$ cat src/rtl/adder_arbiter_rr_pkg.sv
// Shared types and constants for the
// two-requester shared-adder arbiter.
package adder_arbiter_rr_pkg;

  localparam int OPW = 4;

  typedef enum logic {
    ST_EMPTY = 1'b0,
    ST_FULL  = 1'b1
  } st_t;

endpackage

$ cat src/rtl/adder_arbiter_rr_if.sv
// Request/operand/response bundle between
// the requesters+consumer and the arbiter.
import adder_arbiter_rr_pkg::*;

interface adder_arbiter_rr_if;

  logic [1:0]     req;
  logic [OPW-1:0] a0;
  logic [OPW-1:0] b0;
  logic [OPW-1:0] a1;
  logic [OPW-1:0] b1;
  logic [1:0]     gnt;
  logic           rsp_vld;
  logic           rsp_id;
  logic [OPW-1:0] rsp_sum;
  logic           rsp_cout;
  logic           rsp_rdy;

  modport master (
    output req, a0, b0, a1, b1, rsp_rdy,
    input  gnt, rsp_vld, rsp_id,
    input  rsp_sum, rsp_cout
  );

  modport slave (
    input  req, a0, b0, a1, b1, rsp_rdy,
    output gnt, rsp_vld, rsp_id,
    output rsp_sum, rsp_cout
  );

endinterface

$ cat src/rtl/adder_arbiter_rr_adder_4bit.sv
// Ripple-carry adder, no carry-in.
// Shared by both requesters of the arbiter.
import adder_arbiter_rr_pkg::*;

module adder_4bit (
  input  logic [OPW-1:0] a,
  input  logic [OPW-1:0] b,
  output logic [OPW-1:0] sum,
  output logic           cout
);

  logic [OPW:0] c;

  always_comb begin
    c   = '0;
    sum = '0;
    for (int i = 0; i < OPW; i++) begin
      sum[i]   = a[i] ^ b[i] ^ c[i];
      c[i+1]   = (a[i] & b[i])
               | (c[i] & (a[i] ^ b[i]));
    end
  end

  assign cout = c[OPW];

endmodule

$ cat src/rtl/adder_arbiter_rr.sv
// Two requesters share one adder; the
// result sits in a one-entry buffer.
import adder_arbiter_rr_pkg::*;

module adder_arbiter_rr #(
  parameter int FIXED_PRIO = 0
) (
  input  logic             clk,
  input  logic             rst_n,
  adder_arbiter_rr_if.slave bus
);

  st_t            state;
  logic           last_gnt;
  logic           id_q;
  logic [OPW-1:0] sum_q;
  logic           cout_q;

  logic           permit;
  logic           pick1;
  logic [1:0]     gnt;
  logic [OPW-1:0] op_a;
  logic [OPW-1:0] op_b;
  logic [OPW-1:0] add_sum;
  logic           add_cout;

  assign permit = (state == ST_EMPTY)
               || bus.rsp_rdy;

  // On contention, fixed mode always picks 0.
  assign pick1 = (FIXED_PRIO == 0)
               ? ~last_gnt : 1'b0;

  always_comb begin
    gnt = 2'b00;
    if (rst_n && permit) begin
      unique case (1'b1)
        bus.req == 2'b01: gnt = 2'b01;
        bus.req == 2'b10: gnt = 2'b10;
        bus.req == 2'b11:
          gnt = pick1 ? 2'b10 : 2'b01;
        bus.req == 2'b00: gnt = 2'b00;
      endcase
    end
  end

  assign op_a = gnt[1] ? bus.a1 : bus.a0;
  assign op_b = gnt[1] ? bus.b1 : bus.b0;

  adder_4bit u_add (
    .a    (op_a),
    .b    (op_b),
    .sum  (add_sum),
    .cout (add_cout)
  );

  always_ff @(posedge clk or negedge rst_n) begin
    if (!rst_n) begin
      state    <= ST_EMPTY;
      last_gnt <= 1'b1;
      id_q     <= 1'b0;
      sum_q    <= '0;
      cout_q   <= 1'b0;
    end else if (|gnt) begin
      state    <= ST_FULL;
      last_gnt <= gnt[1];
      id_q     <= gnt[1];
      sum_q    <= add_sum;
      cout_q   <= add_cout;
    end else if (state == ST_FULL
              && bus.rsp_rdy) begin
      state    <= ST_EMPTY;
    end
  end

  assign bus.gnt      = gnt;
  assign bus.rsp_vld  = (state == ST_FULL);
  assign bus.rsp_id   = id_q;
  assign bus.rsp_sum  = sum_q;
  assign bus.rsp_cout = cout_q;

endmodule

$ cat src/flat_wrapper.sv
// flat-port wrapper written by rule: the top's interface ports become plain ports
module adder_arbiter_rr_flat 
#(
  parameter int FIXED_PRIO = 0
)
  (clk, rst_n, bus_req, bus_a0, bus_b0, bus_a1, bus_b1, bus_rsp_rdy, bus_gnt, bus_rsp_vld, bus_rsp_id, bus_rsp_sum, bus_rsp_cout);
  adder_arbiter_rr_if bus_i ();
  input  logic clk;
  input  logic rst_n;
  input wire logic [$bits(bus_i.req)-1:0] bus_req;
  input wire logic [$bits(bus_i.a0)-1:0] bus_a0;
  input wire logic [$bits(bus_i.b0)-1:0] bus_b0;
  input wire logic [$bits(bus_i.a1)-1:0] bus_a1;
  input wire logic [$bits(bus_i.b1)-1:0] bus_b1;
  input wire logic [$bits(bus_i.rsp_rdy)-1:0] bus_rsp_rdy;
  output wire logic [$bits(bus_i.gnt)-1:0] bus_gnt;
  output wire logic [$bits(bus_i.rsp_vld)-1:0] bus_rsp_vld;
  output wire logic [$bits(bus_i.rsp_id)-1:0] bus_rsp_id;
  output wire logic [$bits(bus_i.rsp_sum)-1:0] bus_rsp_sum;
  output wire logic [$bits(bus_i.rsp_cout)-1:0] bus_rsp_cout;
  assign bus_i.req = bus_req;
  assign bus_i.a0 = bus_a0;
  assign bus_i.b0 = bus_b0;
  assign bus_i.a1 = bus_a1;
  assign bus_i.b1 = bus_b1;
  assign bus_i.rsp_rdy = bus_rsp_rdy;
  assign bus_gnt = bus_i.gnt;
  assign bus_rsp_vld = bus_i.rsp_vld;
  assign bus_rsp_id = bus_i.rsp_id;
  assign bus_rsp_sum = bus_i.rsp_sum;
  assign bus_rsp_cout = bus_i.rsp_cout;
  adder_arbiter_rr #(.FIXED_PRIO(FIXED_PRIO)) u_core (.clk(clk), .rst_n(rst_n), .bus(bus_i));
endmodule
$ cat config.mk
export PLATFORM = ihp-sg13g2
export DESIGN_NAME = adder_arbiter_rr_flat
export DESIGN_NICKNAME = d
export VERILOG_FILES = /design/src/rtl/adder_arbiter_rr_pkg.sv /design/src/rtl/adder_arbiter_rr_if.sv /design/src/rtl/adder_arbiter_rr_adder_4bit.sv /design/src/rtl/adder_arbiter_rr.sv /design/src/flat_wrapper.sv
export SDC_FILE = /design/constraint.sdc
export NUM_CORES = 1
export LEC_CHECK = 0
export ABC_AREA = 1
export CAP_MARGIN = 20
export CORE_AREA = 18 18 81 84
export CTS_CLUSTER_DIAMETER = 40
export DETAILED_ROUTE_END_ITERATION = 8
export DIE_AREA = 0 0 99 102
export DONT_BUFFER_PORTS = 1
export GPL_TIMING_DRIVEN = 1
export PLACE_DENSITY = 0.47
export SYNTH_ARGS = -nofsm -noshare
export SYNTH_HDL_FRONTEND = slang
export SYNTH_HIERARCHICAL = 1
export SYNTH_SLANG_ARGS = --single-unit
$ cat constraint.sdc
create_clock -name clk -period 1.14 [get_ports clk]
set_input_delay 0.057 -clock clk [delete_from_list [all_inputs] [get_ports clk]]
set_output_delay 0.057 -clock clk [all_outputs]
set_load 0.01 [all_outputs]
==> flow_summary.ini, run 1 <==
[worst_hold_path]
hold_class = in2reg
whs_path_depth = 3
holdPathEnd = u_core/bus.rsp_vld
hp-start = bus_rsp_rdy

[timing]
drv_fanout = 0
period_needed_ps = 1280
skew_ps = 4.51
fmax_ghz = 0.779
fin_hold_ws_ps = 80.7
period_share_pct = 113
tightest_slew_ps = 146
maxSlewHeadroom_pct = 94.2
slew_violations = 0
finalSetupViolations = 4
worst_slack_ps = -144
fin_setup_tns_ps = -433
rsz0062_at_grt = true
finalHoldViolCount = 0

[power]
power_frac_comb_pct = 26.2
switching_power_mw = 0.250
leakagePower_nw = 170
power.density_nw_per_um2 = 686
seqPwrFrac_pct = 60.5
swShare_pct = 26.5
p_clk_share_pct = 13.3
intPower_mw = 0.694
ir_worst_vdd_uv = 6160

[clock_network]
cts_buffers = 3
clock_latency_ps = 150
cts.sink_count = 8
clkTransAtPathRegs_ps = 50
htree_levels = 1
cts_root_buf = buf_2
tritoncts = done
clockBufferDepth = 2

[outcome]
violations = setup timing
status = finished with violations

[critical_path]
cp.arrival_ps = 1330
rr_startpoint = u_core/last_gnt
path_class = reg2reg
worstPathRequired_ps = 1190
startpoint_type = register
crit_fanout = 8
end_kind = register
rrSetupSlack_ps = -140
regToRegEndpoint = u_core/bus.rsp_sum[0]
startpoint = u_core/last_gnt
rr_worst_depth = 14

[floorplan]
start_util_pct = 26.7
die_w_um = 99
dieHeight_um = 102
std_cell_rows = 17
core_area_um2 = 4010
taps = 0
io_pins = 30
dieArea_um2 = 10100

[placement]
dpl_worst_slack_ps = -131
routabilityCongestion = 0.514
placed_cell_area_um2 = 1180
io_buffers = 0
hpwl_mm = 1.77

[grt]
grt_remaining_overflow = 0
grt_pass1_vias = 589
antenna_found_initial = 0
grt_max_degree = 9
grt_pass1_wl_mm = 3.64
grt.total_usage_pct = 3.35

[synth]
syn_area_um2 = 1070
synth_simple_gate_area_share_pct = 31.5
synth_seq_cells = 8
synth_xor_area_share_pct = 6.78
synth_cell_types = 15
synth-compound-area-share_pct = 12.9
synth.largest_area_cell = dfrbpq_1
syn-num-nets = 108
synth_comb_area_leader = simple AND/OR/NAND/NOR gates
muxShareOfSynthArea_pct = 0
yosys-top-cells-area = dfrbpq_1 37%, nand2_1 18%, o21ai_1 8.5%
ys_seq_area_share_pct = 36.6
synth_cells = 87
synth_top_area_share_pct = 36.6
yosysWarningCount = 5
synth.avg_cell_area_um2 = 12.3

[route]
drt_iter0_drc = 8
drt_wl_total_mm = 2.34
first_pass_iters = 2
ant_nets = 0
avgViaCountPerCell = 4.73
wl_per_cell_um = 19.3
vias = 572
route.detailed.drc = 0

[job]
maxCapViolCount = 0

[final_layout]
drive_above_1_share_pct = 15.7
layout_commonest_cell = buf_1
n_antenna_cell = 0
final_cell_mix = 27 x buf_1, 26 x nand2_1, 14 x inv_1, 10 x o21ai_1, 7 x nand3_1
n_fill_cell = 275
fin_area_um2 = 1380
area_growth_pct = 28.6
multi_input_area_um2 = 552
fin_nets = 143
regArea_um2 = 396
[flip-flops by register name (all words and copies together), names as in the netlist]
register             cells
u_core/bus.rsp_sum       4
u_core/bus.rsp_vld       1
u_core/bus.rsp_cout      1
u_core/last_gnt          1
u_core/bus.rsp_id        1
[critical path, stage by stage, from the launching register on]
cell and delay (ps):
dfrbpq_2 200, inv_2 30, a21oi_2 60, nand2_2 130, buf_1 110, nand2_1 40, o21ai_1 70, buf_1 90
buf_1 70, buf_1 60, buf_1 70, buf_1 70, xor2_1 90, nand2_1 40, nand2_1 40
[per-stage QoR]
stage	util (%)	instances	power, mW
3_5_place_dp	29.3	101	0.794
4_1_cts	33.3	116	0.946
3_3_place_gp	29.3	101	0.791
6_report	34.3	121	0.945
5_1_grt	34.3	121	1.01
2_1_floorplan	-	87	0.724
[power groups by stage]
stage / combinational (mW) / clock [mW] / sequential, mW
global placement: 0.211 / 0 / 0.579
finish: 0.248 / 0.125 / 0.571
CTS: 0.240 / 0.128 / 0.578
detailed placement: 0.213 / 0 / 0.581
floorplan: 0.164 / 0 / 0.560
global route: 0.285 / 0.139 / 0.583
[repair_timing]
action                                  in CTS  in global routing
hold endpoints to repair                     4                  0
gates resized for setup                      1                  1
hold buffers                                 5                  0
pin swaps                                    6                  5
cloned                                       0                  0
setup buffers                                6                  5
endpoints found under the setup margin       4                  5
[how the worst max path moves through the flow]
stage | end | slack [ps] | cells after the start
after global placement | u_core/bus.rsp_sum[3] | -110 | 12
after CTS | u_core/bus.rsp_sum[3] | -120 | 12
after floorplan | u_core/bus.rsp_cout | -120 | 12
after detailed placement | u_core/bus.rsp_sum[3] | -130 | 12
final | u_core/bus.rsp_sum[0] | -140 | 14
after global routing | u_core/bus.rsp_cout | -260 | 12
[cell type report]
class | instances | area share (%)
multi-input cells | 60 | 40.1
flip-flops and latches | 8 | 28.7
clock buffers | 4 | 2.50
inverters | 17 | 7.38
repair buffers | 32 | 21.3
[layer usage]
metal	wire length [um]	track usage [%]	vias up	share of wire, %
Metal1	-	-	341	-
Metal2	1190	7.85	231	51
Metal3	1150	5.72	0	49
Metal4	0	0	0	0
Metal5	0	0	-	0
[kinds of logic after synthesis]
| family | Yosys count |
|---|---|
| AOI/OAI and AO/OA | 14 |
| and+or+nand+nor | 41 |
| DFF | 8 |
| xor gates and xnor gates | 5 |
| buffers and inverters | 19 |
[Yosys cell counts]
cell type / instances
nand2_1: 26
inv_2: 2
o21ai_1: 10
dfrbpq_1: 8
a21oi_2: 2
nand3_1: 7
nor2b_1: 1
a21oi_1: 2
buf_4: 2
nor2_2: 1
inv_4: 1
nand2_2: 6
inv_1: 14
xor2_1: 4
xnor2_1: 1
Power figures use the tool's default switching activity.
==> run 2: changes to the inputs <==
- PLACE_DENSITY: 0.47 -> 0.45
==> flow_summary.ini, run 2 (synthesized netlist as in run 1, its figures left out) <==
[outcome]
status = finished with violations
violations = setup timing

[critical_path]
rrSetupSlack_ps = -100
end_kind = register
startpoint_type = register
crit_fanout = 8
worstPathRequired_ps = 1180
cp.arrival_ps = 1290
regToRegEndpoint = u_core/bus.rsp_sum[3]
path_class = reg2reg
rr_startpoint = u_core/last_gnt
rr_worst_depth = 12

[final_layout]
n_antenna_cell = 0
n_fill_cell = 285
final_cell_mix = 21 x buf_1, 18 x nand2_1, 14 x inv_1, 14 x nand2_2, 10 x o21ai_1
fin_util_pct = 33.1
layout_commonest_cell = buf_1
fin_nets = 135
finalNonFillerCells = 113
regArea_um2 = 396
multi_input_area_um2 = 581
drive_above_1_share_pct = 24.8
area_growth_pct = 23.9
largest_reg_flops = 4

[route]
drt_wl_total_mm = 2.20
drt_iter0_drc = 39
avgViaCountPerCell = 4.77
wl_metal3_mm = 1.14
wirelength_metal2_mm = 1.05
wl_metal4_um = 2
vias = 539
ant_nets = 0
wl_per_cell_um = 19.5
first_pass_iters = 3
route.detailed.drc = 0

[worst_hold_path]
holdPathEnd = u_core/bus.rsp_vld
hold_class = in2reg
whs_path_depth = 3
hp-start = bus_rsp_rdy

[power]
power_frac_comb_pct = 26.9
switching_power_mw = 0.259
seqPwrFrac_pct = 60.0
leakagePower_nw = 171
finalPower_mw = 0.954
p_clk_share_pct = 13.2
ir_worst_vdd_uv = 4600
swShare_pct = 27.1
intPower_mw = 0.695
power.density_nw_per_um2 = 719

[timing]
fin_setup_tns_ps = -296
period_share_pct = 109
tightest_slew_ps = 188
worst_slack_ps = -104
finalSetupViolations = 3
period_needed_ps = 1240
slew_violations = 0
fmax_ghz = 0.804
skew_ps = 4.84
finalHoldViolCount = 0
maxSlewHeadroom_pct = 92.5
drv_fanout = 0
rsz0062_at_grt = true

[placement]
hpwl_mm = 1.76
routabilityCongestion = 0.511
dp.cells = 102
io_buffers = 0

[grt]
grt_pass1_vias = 593
grt_pass1_wl_mm = 3.54
grt_max_degree = 9
antenna_found_initial = 0
grt.total_usage_pct = 3.19
grt_remaining_overflow = 0

[clock_network]
clkTransAtPathRegs_ps = 50
tritoncts = done
cts_root_buf = buf_2
clockBufferDepth = 2
clock_latency_ps = 160
htree_levels = 1
cts.sink_count = 8
cts_buffers = 3

[floorplan]
dieArea_um2 = 10100
std_cell_rows = 17
dieHeight_um = 102
taps = 0
core_area_um2 = 4010
start_util_pct = 26.7
die_w_um = 99
io_pins = 30

[job]
maxCapViolCount = 0
run 2: changes by cell type in the layout (fill, tap and decap cells not counted):
| cell | delta |
|---|---|
| buf_2 | +1 |
| inv_4 | +1 |
| nand2_2 | +8 |
| inv_2 | -1 |
| dlygate4sd3_1 | -3 |
| nand2_1 | -8 |
| buf_1 | -6 |
run 2: worst max-delay path by stage:
stage	cells after the start	start	endpoint	slack, ps
after global routing	12	u_core/last_gnt	u_core/bus.rsp_cout	-250
after global placement	12	u_core/last_gnt	u_core/bus.rsp_cout	-100
final	12	u_core/last_gnt	u_core/bus.rsp_sum[3]	-100
after detailed placement	12	u_core/last_gnt	u_core/bus.rsp_cout	-130
after CTS	12	u_core/last_gnt	u_core/bus.rsp_cout	-120
after floorplan	12	u_core/bus.rsp_vld	u_core/bus.rsp_cout	-120
run 2: worst max-delay path: stages (launching register included):
cell      delay (ps)
dfrbpq_2         210
inv_4             30
a21oi_2           60
nand2_2          120
buf_8            120
o21ai_1          120
xor2_1           170
nand2_2           80
nand2_2           50
nand2_2           50
nand2_2           40
nand2_1           50
nand2_1           30
run 2: routing by layer:
metal   part of all wire, %  vias to the layer above  track usage (%)
Metal3                   52                        2             5.80
Metal4                0.091                        0                0
Metal1                    -                      323                -
Metal2                   48                      214             7.05
Metal5                    0                        -                0
run 2: what timing repair did:
action                                  in CTS  in global routing
hold buffers                                 2                  0
hold endpoints to repair                     6                  0
cloned                                       0                  0
setup buffers                                2                  7
endpoints found under the setup margin       3                  5
pin swaps                                    8                  9
gates resized for setup                      2                 11
run 2: final cells by class:
cell class	instances	area share (%)
Sequential cell	8	29.8
Clock buffer	4	2.60
Inverter	17	7.93
Multi-Input combinational cell	60	43.8
Timing Repair Buffer	24	15.9
run 2: power groups by stage:
stage,registers [mW],logic [mW],clock network (mW)
2_1_floorplan,0.560,0.164,0
6_report,0.572,0.256,0.126
4_1_cts,0.576,0.230,0.129
3_5_place_dp,0.580,0.212,0
3_3_place_gp,0.578,0.210,0
5_1_grt,0.586,0.299,0.141
run 2: through the flow:
| step | hold WS (ps) | area (um2) | setup slack [ps] |
|---|---|---|---|
| floorplan | 154 | 1080 | -120 |
| global placement | 158 | 1170 | -97.8 |
| detailed placement | 158 | 1170 | -129 |
| CTS | 76.8 | 1270 | -124 |
| global route | 76.7 | 1330 | -250 |
| finish | 69.0 | 1330 | -104 |
==> run 3: changes to the inputs <==
- CTS_BUF_LIST: default -> sg13g2_buf_4 sg13g2_buf_8
- PLACE_DENSITY: 0.45 -> 0.44
- clock period: 1.14 -> 1.5 ns (I/O delays scaled with it)
==> flow_summary.ini, run 3 (synthesized netlist as in run 1, its figures left out) <==
[route]
vias = 509
drt_iter0_drc = 17
drt_wl_total_mm = 1.98
first_pass_iters = 2
route.detailed.drc = 0
wl_per_cell_um = 21.3
avgViaCountPerCell = 5.47
ant_nets = 0

[final_layout]
n_fill_cell = 287
n_antenna_cell = 0
drive_above_1_share_pct = 18.3
finalNonFillerCells = 93
final_cell_mix = 26 x nand2_1, 14 x inv_1, 10 x o21ai_1, 8 x dfrbpq_1, 7 x nand3_1
layout_commonest_cell = nand2_1
fin_nets = 116
area_growth_pct = 7.80
largest_reg_flops = 4
regArea_um2 = 392
multi_input_area_um2 = 548

[timing]
finalHoldViolCount = 0
finalSetupViolations = 0
fmax_ghz = 0.748
slew_violations = 0
period_needed_ps = 1340
fin_setup_tns_ps = 0
drv_fanout = 0
tightest_slew_ps = 161
maxSlewHeadroom_pct = 93.6
skew_ps = 0.518
worst_slack_ps = 164
period_share_pct = 89.1

[floorplan]
start_util_pct = 26.7
io_pins = 30
taps = 0
die_w_um = 99
dieArea_um2 = 10100
dieHeight_um = 102
core_area_um2 = 4010
std_cell_rows = 17

[clock_network]
tritoncts = done
clkTransAtPathRegs_ps = 30
cts_root_buf = buf_4
ctsResizeCount = 0
cts.sink_count = 8
cts_buffers = 3
htree_levels = 1
clock_latency_ps = 160
clockBufferDepth = 2

[grt]
grt_pass1_wl_mm = 3.20
grt.busiest_layer = Metal2
grt_pass1_vias = 572
grtUsagemetal4_pct = 0
metal3_usage_pct = 5.35
grt.total_usage_pct = 2.89
grt_remaining_overflow = 0
gr-usage-metal2_pct = 6.25
antenna_found_initial = 0
grt_max_degree = 10

[placement]
routabilityCongestion = 0.509
dpl_worst_slack_ps = 130
io_buffers = 0
dp.cells = 89

[power]
power.density_nw_per_um2 = 608
finalPower_mw = 0.701
ir_worst_vdd_uv = 1820
leakagePower_nw = 181

[critical_path]
crit_fanout = 7
startpoint = u_core/bus.rsp_vld
worstPathRequired_ps = 1550
cp.arrival_ps = 1380
end_kind = register
rr_startpoint = u_core/bus.rsp_vld
path_class = reg2reg
startpoint_type = register

[job]
maxCapViolCount = 0

[outcome]
status = complete, no violations

[worst_hold_path]
hold_class = in2async
run 3: changes by cell type in the layout (fill, tap and decap cells not counted), moves of 2 or more:
cell,previous run,this run
nand2_2,14,6
buf_2,4,0
dfrbpq_1,6,8
dlygate4sd3_1,2,0
buf_1,21,3
dfrbpq_2,2,0
buf_4,0,3
nand2_1,18,26
run 3: stage by stage:
stage	utilization, %	area [um2]	hold slack [ps]
final	28.8	1150	8.02
after global routing	28.8	1150	1.68
after CTS	28.6	1150	9.21
after detailed placement	27.5	1100	177
after global placement	27.5	1100	177
after floorplan	-	1070	172
run 3: where the power goes:
group / switching, mW / internal, mW / total (mW)
registers: 0.0460 / 0.387 / 0.433
clock network: 0.0464 / 0.0730 / 0.120
logic: 0.0814 / 0.0672 / 0.149
total: 0.174 / 0.527 / 0.701
run 3: final cells by class:
class | instances | area share [%]
Clock buffer | 3 | 3.77
Timing Repair Buffer | 5 | 5.97
Inverter | 17 | 8.80
Multi-Input combinational cell | 60 | 47.5
Sequential cell | 8 | 34.0
run 3: critical path, cell delays in order, from the launching register on:
cell	delay, ps
dfrbpq_1	220
a21oi_2	110
nand2_2	130
buf_8	120
o21ai_1	130
nor2_2	70
o21ai_1	150
nand2_2	80
nand2_2	40
nand2_1	50
nand2_1	40
nand2_1	50
nand2_1	30
run 3: final timing paths:
path / slack (ps) / cells after the start / end
worst max register to register: 160 / 12 / u_core/bus.rsp_cout
worst min register to register: 310 / 2 / u_core/last_gnt
worst min-delay path: 8 / 0 / u_core/last_gnt
max in group asynchronous: 1470 / 0 / u_core/bus.rsp_cout
worst max-delay path: 160 / 12 / u_core/bus.rsp_cout
min in group clk: 60 / 3 / u_core/bus.rsp_vld
run 3: what timing repair did:
action | in CTS | in global routing
hold buffers | 0 | 0
setup buffers | 0 | 1
setup endpoints to repair | 0 | 2
run 3: routing by layer:
layer	part of all wire [%]	routed length, um	vias up
Metal5	0	0	-
Metal4	0	0	0
Metal3	53	1050	0
Metal2	47	928	223
Metal1	-	-	286
